[src/rtl/mem_byte_lsu_if.sv]
// Request/response handshake and byte-wide scratch memory port of the LSU.
// The slave view is the sequencer; the master view is the core plus memory.
interface mem_byte_lsu_if #(
   parameter int ADDR_W = 4
);
   logic              req_valid;
   logic              req_ready;
   logic              req_we;
   logic [1:0]        req_size;
   logic              req_unsigned;
   logic [ADDR_W-1:0] req_addr;
   logic [31:0]       req_wdata;

   logic              rsp_valid;
   logic              rsp_ready;
   logic [31:0]       rsp_rdata;
   logic              rsp_err;

   logic              mem_we;
   logic [ADDR_W-1:0] mem_addr;
   logic [7:0]        mem_wdata;
   logic [7:0]        mem_rdata;

   modport slave (
      input  req_valid, req_we, req_size, req_unsigned, req_addr, req_wdata,
      input  rsp_ready, mem_rdata,
      output req_ready, rsp_valid, rsp_rdata, rsp_err,
      output mem_we, mem_addr, mem_wdata
   );

   modport master (
      output req_valid, req_we, req_size, req_unsigned, req_addr, req_wdata,
      output rsp_ready, mem_rdata,
      input  req_ready, rsp_valid, rsp_rdata, rsp_err,
      input  mem_we, mem_addr, mem_wdata
   );
endinterface

[src/rtl/mem_byte_lsu.sv]
// Byte/halfword/word load-store sequencer over a byte-wide scratch memory port.
// Define MEM_BYTE_LSU_MISALIGN_EN to execute misaligned requests instead of erroring.
module mem_byte_lsu #(
   parameter int ADDR_W = 4
) (
   input  logic          clk,
   input  logic          rst,
   mem_byte_lsu_if.slave bus
);
   typedef enum logic [2:0] {IDLE, WR, RD, CAP, RSP} state_t;

   state_t            state_reg, state_next;
   logic [1:0]        k_reg, k_next;
   logic [1:0]        last_reg, last_next;
   logic [ADDR_W-1:0] base_reg, base_next;
   logic              uns_reg, uns_next;
   logic [31:0]       wdata_reg, wdata_next;
   logic [31:0]       data_reg;
   logic              mem_we_reg, mem_we_next;
   logic [ADDR_W-1:0] mem_addr_reg, mem_addr_next;
   logic [7:0]        mem_wdata_reg, mem_wdata_next;
   logic              rsp_valid_reg, rsp_valid_next;
   logic              rsp_err_reg, rsp_err_next;
   logic [31:0]       rsp_rdata_reg, rsp_rdata_next;

   logic              cap_en;
   logic [1:0]        cap_idx;
   logic [1:0]        req_last;
   logic              req_bad;
   logic [1:0]        k_inc;
   logic [31:0]       load_word;
   logic [31:0]       load_ext;

   function automatic logic [7:0] byte_of(input logic [31:0] w, input logic [1:0] i);
      logic [7:0] b;
      case (i)
         2'd0:    b = w[7:0];
         2'd1:    b = w[15:8];
         2'd2:    b = w[23:16];
         default: b = w[31:24];
      endcase
      return b;
   endfunction

   // Index of the last byte of the request: 0, 1 or 3.
   always_comb begin
      case (bus.req_size)
         2'b00:   req_last = 2'd0;
         2'b01:   req_last = 2'd1;
         default: req_last = 2'd3;
      endcase
   end

`ifdef MEM_BYTE_LSU_MISALIGN_EN
   assign req_bad = (bus.req_size == 2'b11);
`else
   assign req_bad = (bus.req_size == 2'b11) || ((bus.req_addr[1:0] & req_last) != 2'b00);
`endif

   assign k_inc = k_reg + 2'd1;

   // The final byte arrives in CAP, so it is merged straight from the port.
   generate
      for (genvar gi = 0; gi < 4; gi++) begin : g_lane
         always_ff @(posedge clk) begin
            if (rst)
               data_reg[gi*8 +: 8] <= 8'h00;
            else if (cap_en && cap_idx == 2'(gi))
               data_reg[gi*8 +: 8] <= bus.mem_rdata;
         end
         assign load_word[gi*8 +: 8] = (last_reg == 2'(gi)) ? bus.mem_rdata : data_reg[gi*8 +: 8];
      end
   endgenerate

   // Upper lanes may hold stale bytes from earlier loads; extension overwrites them.
   always_comb begin
      case (last_reg)
         2'd0:    load_ext = {{24{~uns_reg & load_word[7]}}, load_word[7:0]};
         2'd1:    load_ext = {{16{~uns_reg & load_word[15]}}, load_word[15:0]};
         default: load_ext = load_word;
      endcase
   end

   always_comb begin
      state_next     = state_reg;
      k_next         = k_reg;
      last_next      = last_reg;
      base_next      = base_reg;
      uns_next       = uns_reg;
      wdata_next     = wdata_reg;
      mem_we_next    = 1'b0;
      mem_addr_next  = mem_addr_reg;
      mem_wdata_next = mem_wdata_reg;
      rsp_valid_next = rsp_valid_reg;
      rsp_err_next   = rsp_err_reg;
      rsp_rdata_next = rsp_rdata_reg;
      cap_en         = 1'b0;
      cap_idx        = 2'd0;

      case (state_reg)
         IDLE: begin
            if (bus.req_valid) begin
               base_next  = bus.req_addr;
               last_next  = req_last;
               uns_next   = bus.req_unsigned;
               wdata_next = bus.req_wdata;
               k_next     = 2'd0;
               if (req_bad) begin
                  state_next     = RSP;
                  rsp_valid_next = 1'b1;
                  rsp_err_next   = 1'b1;
                  rsp_rdata_next = 32'h0;
               end else if (bus.req_we) begin
                  state_next     = WR;
                  mem_we_next    = 1'b1;
                  mem_addr_next  = bus.req_addr;
                  mem_wdata_next = bus.req_wdata[7:0];
               end else begin
                  state_next    = RD;
                  mem_addr_next = bus.req_addr;
               end
            end
         end
         WR: begin
            if (k_reg == last_reg) begin
               state_next     = RSP;
               rsp_valid_next = 1'b1;
               rsp_err_next   = 1'b0;
               rsp_rdata_next = 32'h0;
            end else begin
               k_next         = k_inc;
               mem_we_next    = 1'b1;
               mem_addr_next  = base_reg + ADDR_W'(k_inc);
               mem_wdata_next = byte_of(wdata_reg, k_inc);
            end
         end
         RD: begin
            // mem_rdata answers the address issued one cycle earlier.
            cap_en  = (k_reg != 2'd0);
            cap_idx = k_reg - 2'd1;
            if (k_reg == last_reg) begin
               state_next = CAP;
            end else begin
               k_next        = k_inc;
               mem_addr_next = base_reg + ADDR_W'(k_inc);
            end
         end
         CAP: begin
            cap_en         = 1'b1;
            cap_idx        = last_reg;
            state_next     = RSP;
            rsp_valid_next = 1'b1;
            rsp_err_next   = 1'b0;
            rsp_rdata_next = load_ext;
         end
         RSP: begin
            if (bus.rsp_ready) begin
               state_next     = IDLE;
               rsp_valid_next = 1'b0;
               rsp_err_next   = 1'b0;
               rsp_rdata_next = 32'h0;
            end
         end
         default: state_next = IDLE;
      endcase
   end

   always_ff @(posedge clk) begin
      if (rst) begin
         state_reg     <= IDLE;
         k_reg         <= 2'd0;
         last_reg      <= 2'd0;
         base_reg      <= '0;
         uns_reg       <= 1'b0;
         wdata_reg     <= 32'h0;
         mem_we_reg    <= 1'b0;
         mem_addr_reg  <= '0;
         mem_wdata_reg <= 8'h00;
         rsp_valid_reg <= 1'b0;
         rsp_err_reg   <= 1'b0;
         rsp_rdata_reg <= 32'h0;
      end else begin
         state_reg     <= state_next;
         k_reg         <= k_next;
         last_reg      <= last_next;
         base_reg      <= base_next;
         uns_reg       <= uns_next;
         wdata_reg     <= wdata_next;
         mem_we_reg    <= mem_we_next;
         mem_addr_reg  <= mem_addr_next;
         mem_wdata_reg <= mem_wdata_next;
         rsp_valid_reg <= rsp_valid_next;
         rsp_err_reg   <= rsp_err_next;
         rsp_rdata_reg <= rsp_rdata_next;
      end
   end

   assign bus.req_ready = (state_reg == IDLE) && !rst;
   assign bus.rsp_valid = rsp_valid_reg;
   assign bus.rsp_err   = rsp_err_reg;
   assign bus.rsp_rdata = rsp_rdata_reg;
   assign bus.mem_we    = mem_we_reg;
   assign bus.mem_addr  = mem_addr_reg;
   assign bus.mem_wdata = mem_wdata_reg;
endmodule

[src/flat_wrapper.sv]
// flat-port wrapper written by rule: the top's interface ports become plain ports
module mem_byte_lsu_flat 
#(
   parameter int ADDR_W = 4
)
  (clk, rst, bus_req_valid, bus_req_we, bus_req_size, bus_req_unsigned, bus_req_addr, bus_req_wdata, bus_rsp_ready, bus_mem_rdata, bus_req_ready, bus_rsp_valid, bus_rsp_rdata, bus_rsp_err, bus_mem_we, bus_mem_addr, bus_mem_wdata);
  mem_byte_lsu_if #(.ADDR_W(ADDR_W)) bus_i ();
  input  logic clk;
  input  logic rst;
  input wire logic [$bits(bus_i.req_valid)-1:0] bus_req_valid;
  input wire logic [$bits(bus_i.req_we)-1:0] bus_req_we;
  input wire logic [$bits(bus_i.req_size)-1:0] bus_req_size;
  input wire logic [$bits(bus_i.req_unsigned)-1:0] bus_req_unsigned;
  input wire logic [$bits(bus_i.req_addr)-1:0] bus_req_addr;
  input wire logic [$bits(bus_i.req_wdata)-1:0] bus_req_wdata;
  input wire logic [$bits(bus_i.rsp_ready)-1:0] bus_rsp_ready;
  input wire logic [$bits(bus_i.mem_rdata)-1:0] bus_mem_rdata;
  output wire logic [$bits(bus_i.req_ready)-1:0] bus_req_ready;
  output wire logic [$bits(bus_i.rsp_valid)-1:0] bus_rsp_valid;
  output wire logic [$bits(bus_i.rsp_rdata)-1:0] bus_rsp_rdata;
  output wire logic [$bits(bus_i.rsp_err)-1:0] bus_rsp_err;
  output wire logic [$bits(bus_i.mem_we)-1:0] bus_mem_we;
  output wire logic [$bits(bus_i.mem_addr)-1:0] bus_mem_addr;
  output wire logic [$bits(bus_i.mem_wdata)-1:0] bus_mem_wdata;
  assign bus_i.req_valid = bus_req_valid;
  assign bus_i.req_we = bus_req_we;
  assign bus_i.req_size = bus_req_size;
  assign bus_i.req_unsigned = bus_req_unsigned;
  assign bus_i.req_addr = bus_req_addr;
  assign bus_i.req_wdata = bus_req_wdata;
  assign bus_i.rsp_ready = bus_rsp_ready;
  assign bus_i.mem_rdata = bus_mem_rdata;
  assign bus_req_ready = bus_i.req_ready;
  assign bus_rsp_valid = bus_i.rsp_valid;
  assign bus_rsp_rdata = bus_i.rsp_rdata;
  assign bus_rsp_err = bus_i.rsp_err;
  assign bus_mem_we = bus_i.mem_we;
  assign bus_mem_addr = bus_i.mem_addr;
  assign bus_mem_wdata = bus_i.mem_wdata;
  mem_byte_lsu #(.ADDR_W(ADDR_W)) u_core (.clk(clk), .rst(rst), .bus(bus_i));
endmodule
[config.mk]
export PLATFORM = ihp-sg13g2
export DESIGN_NAME = mem_byte_lsu_flat
export DESIGN_NICKNAME = d
export VERILOG_FILES = /design/src/rtl/mem_byte_lsu_if.sv /design/src/rtl/mem_byte_lsu.sv /design/src/flat_wrapper.sv
export SDC_FILE = /design/constraint.sdc
export NUM_CORES = 1
export LEC_CHECK = 0
export BUFFER_PORTS_ARGS = -buffer_cell sg13g2_buf_2
export CORE_AREA = 24 24 254 143
export CTS_CLUSTER_DIAMETER = 50
export DETAILED_ROUTE_END_ITERATION = 10
export DIE_AREA = 0 0 278 167
export GPL_ROUTABILITY_DRIVEN = 0
export PLACE_DENSITY = 0.77
export SLEW_MARGIN = 20
export SYNTH_ARGS = -nofsm -noshare
export SYNTH_HDL_FRONTEND = slang
export SYNTH_SLANG_ARGS = --single-unit
[constraint.sdc]
create_clock -name clk -period 1.55 [get_ports clk]
set_input_delay 0.155 -clock clk [delete_from_list [all_inputs] [get_ports clk]]
set_output_delay 0.155 -clock clk [all_outputs]
set_load 0.005 [all_outputs]
==> reports/metrics.cfg, run 1 <==
[timing]
post-route-period-util_pct=93.3
setup_viol=0
finalHoldViolCount=0
maxSlewViolCount=0
fin_skew_ns=0.00852
rsz0062_at_grt=false
fin_hold_ws_ns=0.0290
worst_slew_pin_slew_ns=0.568
slew_headroom_pct=77.3
drv_fanout=1
tns_ns=0
fmax_mhz=692
min_period_ns=1.45

[route]
drt_iter0_markers=315
postRouteAntennaNets=0
drt_pass1_iterations=4
drc=0
wirelength_um=25900
routed-via-count=5681
wl_per_cell_um=25.7
vias_per_cell=5.64

[synth]
syn_area_mm2=0.0118
ys_warn_count=1
synth_flop_cell=dfrbpq_1
yosysTopAreaCell=dfrbpq_1
ys_ff_latch=123
ys_types=33
ys_seq_area_share_pct=51.2
yosys-top-cells-area=dfrbpq_1 51%, nand2_1 7.0%, mux2_1 6.6%
synthCells=687
avgSynthCellArea_um2=17.1
synth_top_area_share_pct=51.2

[clocking]
cts.sinks=123
clock_latency_ns=0.37
cts_max_path_buffers=3
cts_setup_buffers=0
cts.clk_slew.worst_paths_ns=0.02
numCtsBuffers=49
h-tree-depth=5
cts_root_buf=buf_8
cts_tree=done

[global_route]
grt_antenna_before_repair=0
grt_first_pass_wirelength_um=40700
grt_max_degree=17
grt.overflow.total=0
grt_pass1_vias=5883
grt_usage_pct=7.47

[cells_and_area]
final_layout_size_suffix_gt1_share_pct=15.7
nFillCells=1334
multi_input_comb_area_mm2=0.00484
finalNetCount=1056
seq_area_mm2=0.00603
syn_to_final_growth_pct=32.0
layout_common_cells=123 x dfrbpq_1, 123 x tiehi, 114 x nand2_1, 106 x buf_2, 75 x a21oi_1
diodes=0

[floorplan]
chipHeight_um=167
num_io_pins=100
die_area_mm2=0.0464
tap-cell-count=0
die_w_um=278
initial_core_util_pct=45.2
core_region_area_mm2=0.0261
rows=30

[worst_setup_path]
path_cells=dlygate4sd3_1 -> buf_2 -> nor3_1 -> o21ai_1 -> a22oi_1 -> buf_2 -> buf_1 -> a22oi_1 -> nor2_1
path_max_fanout=8
arrival_ns=1.68
critPathMaxStageDelay_ns=0.39
critPathSlowestCell=dlygate4sd3_1
crit_path_start=bus_req_addr[0]
worstSetupStartpointType=input port
r2r_start=u_core.k_reg[0]
crit_type=input port to register
required_ns=1.78
end_kind=register

[power_and_ir_drop]
cellPowerDensity_mw_per_mm2=758
leakagePower_nw=768
vdd_drop_max_mv=14.0

[status]
violations=max-fanout violations
status=finished, violations left

[min_path]
hold_start=bus_mem_rdata[7]
min_path_type=input port to register

[placement]
place.port_buffers=99
hpwlAfterDp_um=18500

[flow_run]
drv_cap=0

==> through the flow <==
step | power [mW] | instance area, um2 | util [%] | worst slack, ns | instances
after floorplan | 6.91 | 12700 | - | 0.463 | 809
after global placement | 7.31 | 13300 | 51.1 | 0.199 | 910
after detailed placement | 7.39 | 13300 | 51.2 | 0.148 | 912
after CTS | 11.8 | 15500 | 59.6 | 0.0624 | 1007
after global routing | 12.3 | 15500 | 59.6 | 0.0122 | 1007
final | 11.8 | 15500 | 59.6 | 0.104 | 1007
==> area by class of cell <==
type | count | area share (%)
clock inverters | 5 | 0.175
tie cells | 123 | 5.74
inverters | 24 | 0.840
clock buffers | 49 | 9.67
flip-flops and latches | 123 | 38.8
multi-input cells | 468 | 31.1
repair buffers | 215 | 13.7
==> cell usage after synthesis, types with 2 or more instances <==
library cell  number
dfrbpq_1         123
nand2_1          114
a21oi_1           75
nor2_1            54
mux2_1            43
buf_1             35
a22oi_1           30
inv_1             24
and2_1            23
o21ai_1           19
a21o_1            16
buf_2             16
nor3_1            16
nand2b_1          14
a221oi_1          13
nor2b_1           12
buf_4             11
buf_8              9
mux4_1             8
nand3_1            6
xnor2_1            6
xor2_1             4
or2_1              3
and4_1             2
nand4_1            2
nor4_1             2
==> critical path, delay by kind of cell <==
family                 cells  cell delay, ns
AOI/OAI and AO/OA          3            0.39
buffers and inverters      4            0.87
and+or+nand+nor            2            0.26
==> routing by layer <==
| layer | up-vias | routed length (um) | global-route usage, % | part of all wire [%] |
|---|---|---|---|---|
| Metal5 | - | 0 | 0 | 0 |
| Metal4 | 0 | 856 | 0.129 | 3.3 |
| Metal3 | 143 | 9830 | 10.4 | 38 |
| Metal2 | 2583 | 15200 | 20.5 | 59 |
| Metal1 | 2955 | - | - | - |
==> where the power goes <==
| part | internal, mW | switching [mW] |
|---|---|---|
| logic | 1.04 | 1.30 |
| registers | 4.95 | 0.197 |
| clock network | 3.06 | 1.24 |
==> cell families after synthesis <==
family | after synthesis | share of synthesized area (%)
compound gates | 153 | 13.3
buf+inv | 95 | 7.66
xor+xnor | 10 | 1.23
other cells | 1 | 0.0616
simple gates | 254 | 17.3
mux | 51 | 9.21
flops | 123 | 51.2
==> repair_timing <==
| action | 4_1_cts | 5_1_grt |
|---|---|---|
| hold buffers | 41 | 0 |
| hold endpoints to repair | 41 | 0 |
| setup endpoints to repair | 0 | 1 |
| gates resized for setup | 0 | 2 |
==> path summary, 6_finish.rpt <==
check                                 end  slack, ns  depth (start not counted)
setup / recovery  u_core.bus.rsp_rdata[6]       0.10                          9
hold / removal        u_core.data_reg[23]       0.03                          3
setup reg to reg      u_core.data_reg[19]       0.11                          7
hold reg to reg      u_core.bus.rsp_valid       0.29                          2
(Power assumes the default switching activity.)
==> run 2: changes to the inputs <==
--- a/config.mk
+++ b/config.mk
@@ -6,10 +6,10 @@
 export NUM_CORES = 1
 export LEC_CHECK = 0
 export BUFFER_PORTS_ARGS = -buffer_cell sg13g2_buf_2
-export CORE_AREA = 24 24 254 143
+export CORE_AREA = 24 24 187 190
 export CTS_CLUSTER_DIAMETER = 50
 export DETAILED_ROUTE_END_ITERATION = 10
-export DIE_AREA = 0 0 278 167
+export DIE_AREA = 0 0 211 214
 export GPL_ROUTABILITY_DRIVEN = 0
 export PLACE_DENSITY = 0.77
 export SLEW_MARGIN = 20
==> reports/metrics.cfg, run 2 (synthesis results as in run 1) <==
[cells_and_area]
diodes=0  ; unchanged
design_area_mm2=0.0155  ; about the same
layout_common_cells=123 x dfrbpq_1, 123 x tiehi, 114 x nand2_1, 105 x buf_2, 75 x a21oi_1  ; was 123 x dfrbpq_1, 123 x tiehi, 114 x nand2_1, 106 x buf_2, 75 x a21oi_1
finalNetCount=1055  ; was 1,056
syn_to_final_growth_pct=32.0  ; about the same
nFillCells=1335  ; was 1,334
final_layout_size_suffix_gt1_share_pct=15.8  ; was 15.7%

[worst_setup_path]
cp_top_family=buffers and inverters  ; unchanged
worst-path-buf-inv=5  ; was 4
end_kind=register  ; unchanged
arrival_ns=1.68  ; about the same
worstSetupStartpointType=input port  ; unchanged
required_ns=1.78  ; about the same
path_max_fanout=8  ; unchanged
crit_type=input port to register  ; unchanged
critPathMaxStageDelay_ns=0.37  ; was 0.39 ns
path_cells=dlygate4sd3_1 -> buf_2 -> nor3_1 -> o21ai_1 -> a22oi_1 -> buf_8 -> buf_2 -> buf_1 -> a22oi_1 -> nor2_1  ; was dlygate4sd3_1 -> buf_2 -> nor3_1 -> o21ai_1 -> a22oi_1 -> buf_2 -> buf_1 -> a22oi_1 -> nor2_1
critPathSlowestCell=dlygate4sd3_1  ; unchanged

[route]
drc=0  ; unchanged
routed-via-count=5544  ; was 5,681
drt_pass1_iterations=4  ; unchanged
wl_metal4_um=670  ; was 856 um
drt_iter0_markers=353  ; was 315
wl_metal2_um=14100  ; was 15,200 um
top_layer=Metal4  ; unchanged
vias_per_cell=5.51  ; was 5.64
wirelength_um=25200  ; was 25,900 um
postRouteAntennaNets=0  ; unchanged
wl_per_cell_um=25.1  ; was 25.7 um
route.metal3.wl_um=10500  ; was 9830 um

[timing]
min_period_ns=1.44  ; was 1.45 ns
fin_skew_ns=0.00735  ; was 0.00852 ns
finalHoldViolCount=0  ; unchanged
tns_ns=0  ; unchanged
post-route-period-util_pct=93.2  ; was 93.3%
worst_slew_pin_slew_ns=0.409  ; was 0.568 ns
setup_viol=0  ; unchanged
slew_headroom_pct=83.7  ; was 77.3%
fmax_mhz=692  ; about the same
maxSlewViolCount=0  ; unchanged
rsz0062_at_grt=false  ; unchanged
drv_fanout=1  ; unchanged

[floorplan]
tap-cell-count=0  ; unchanged
rows=43  ; was 30
die_w_um=211  ; was 278 um
die_area_mm2=0.0452  ; was 0.0464 mm2
chipHeight_um=214  ; was 167 um
num_io_pins=100  ; unchanged
core_region_area_mm2=0.0264  ; was 0.0261 mm2
initial_core_util_pct=44.5  ; was 45.2%

[status]
status=finished, violations left  ; unchanged
violations=max-fanout violations  ; unchanged

[power_and_ir_drop]
leakagePower_nw=795  ; was 768 nW
seq_power_share_pct=43.7  ; was 43.6%
comb_power_share_pct=20.1  ; was 19.8%
vdd_drop_max_mv=21.6  ; was 14.0 mV
cellPowerDensity_mw_per_mm2=760  ; was 758 mW/mm2
switching_power_mw=2.72  ; was 2.74 mW
p_int_mw=9.09  ; was 9.05 mW
switching_share_pct=23.0  ; was 23.2%
pwr-share-clk_pct=36.3  ; was 36.5%

[clocking]
cts_root_buf=buf_8  ; unchanged
numCtsBuffers=49  ; unchanged
h-tree-depth=5  ; unchanged
clock_latency_ns=0.37  ; about the same
cts.clk_slew.worst_paths_ns=0.02  ; about the same
cts.sinks=123  ; unchanged
cts_max_path_buffers=3  ; unchanged
cts_tree=done  ; unchanged

[global_route]
grt_max_degree=17  ; unchanged
grt_pass1_vias=5821  ; was 5,883
grt_first_pass_wirelength_um=39700  ; was 40,700 um
grt_antenna_before_repair=0  ; unchanged
grt.overflow.total=0  ; unchanged
grt_usage_pct=7.62  ; was 7.47%

[placement]
placed_cell_area_mm2=0.0134  ; was 0.0133 mm2
hpwlAfterDp_um=19300  ; was 18,500 um
place.port_buffers=99  ; unchanged

[flow_run]
drv_cap=0  ; unchanged

[min_path]
min_path_type=input port to register  ; unchanged

-- run 2: metrics by stage --
step	util [%]	power, mW	hold WS [ns]	setup slack, ns	std cells
after floorplan	-	6.91	0.261	0.463	809
after global placement	50.6	7.40	0.287	0.226	913
after detailed placement	50.6	7.46	0.292	0.139	914
after CTS	58.8	11.8	0.00100	0.0519	1006
after global routing	58.8	12.3	0.0115	0.00257	1006
final	58.8	11.8	0.0219	0.105	1006
-- run 2: routing by layer --
metal   vias up  GRT usage [%]
Metal1     2962              -
Metal2     2473           19.8
Metal3      109           11.5
Metal4        0          0.167
Metal5        -              0
-- run 2: timing repair --
action / CTS / global route
setup buffers: 0 / 0
hold buffers: 38 / 0
setup endpoints to repair: 0 / 1
hold endpoints to repair: 38 / 0
gates resized for setup: 0 / 1
-- run 2: area by class of cell --
class                   count  area [um2]  share of cell area, %
multi-input cells         468        4840                   31.2
clock buffers              49        1500                   9.68
tie cells                 123         893                   5.74
inverters                  24         131                  0.840
repair buffers            214        2120                   13.6
flip-flops and latches    123        6030                   38.8
clock inverters             5        27.2                  0.175
-- run 2: worst paths after layout --
| kind | start | depth (start not counted) | end | slack [ns] |
|---|---|---|---|---|
| max | bus_req_addr[0] | 10 | u_core.bus.rsp_rdata[15] | 0.11 |
| min | bus_req_wdata[7] | 3 | u_core.wdata_reg[7] | 0.02 |
| max reg2reg | u_core.k_reg[0] | 8 | u_core.bus.rsp_rdata[15] | 0.13 |
| min reg2reg | u_core.wdata_reg[13] | 2 | u_core.wdata_reg[13] | 0.30 |
-- run 2: power groups by stage --
stage	clock [mW]	sequential, mW	combinational, mW
final	4.28	5.16	2.37
after global routing	4.48	5.20	2.62
after CTS	4.32	5.16	2.35
after detailed placement	0	5.19	2.27
after global placement	0	5.17	2.23
after floorplan	0	5.09	1.81
-- run 2: worst min-delay path, delay by kind of cell --
family                 cells  cell delay, ns
and+or+nand+nor            1            0.05
AOI/OAI and AO/OA          1            0.07
buffers and inverters      1            0.07
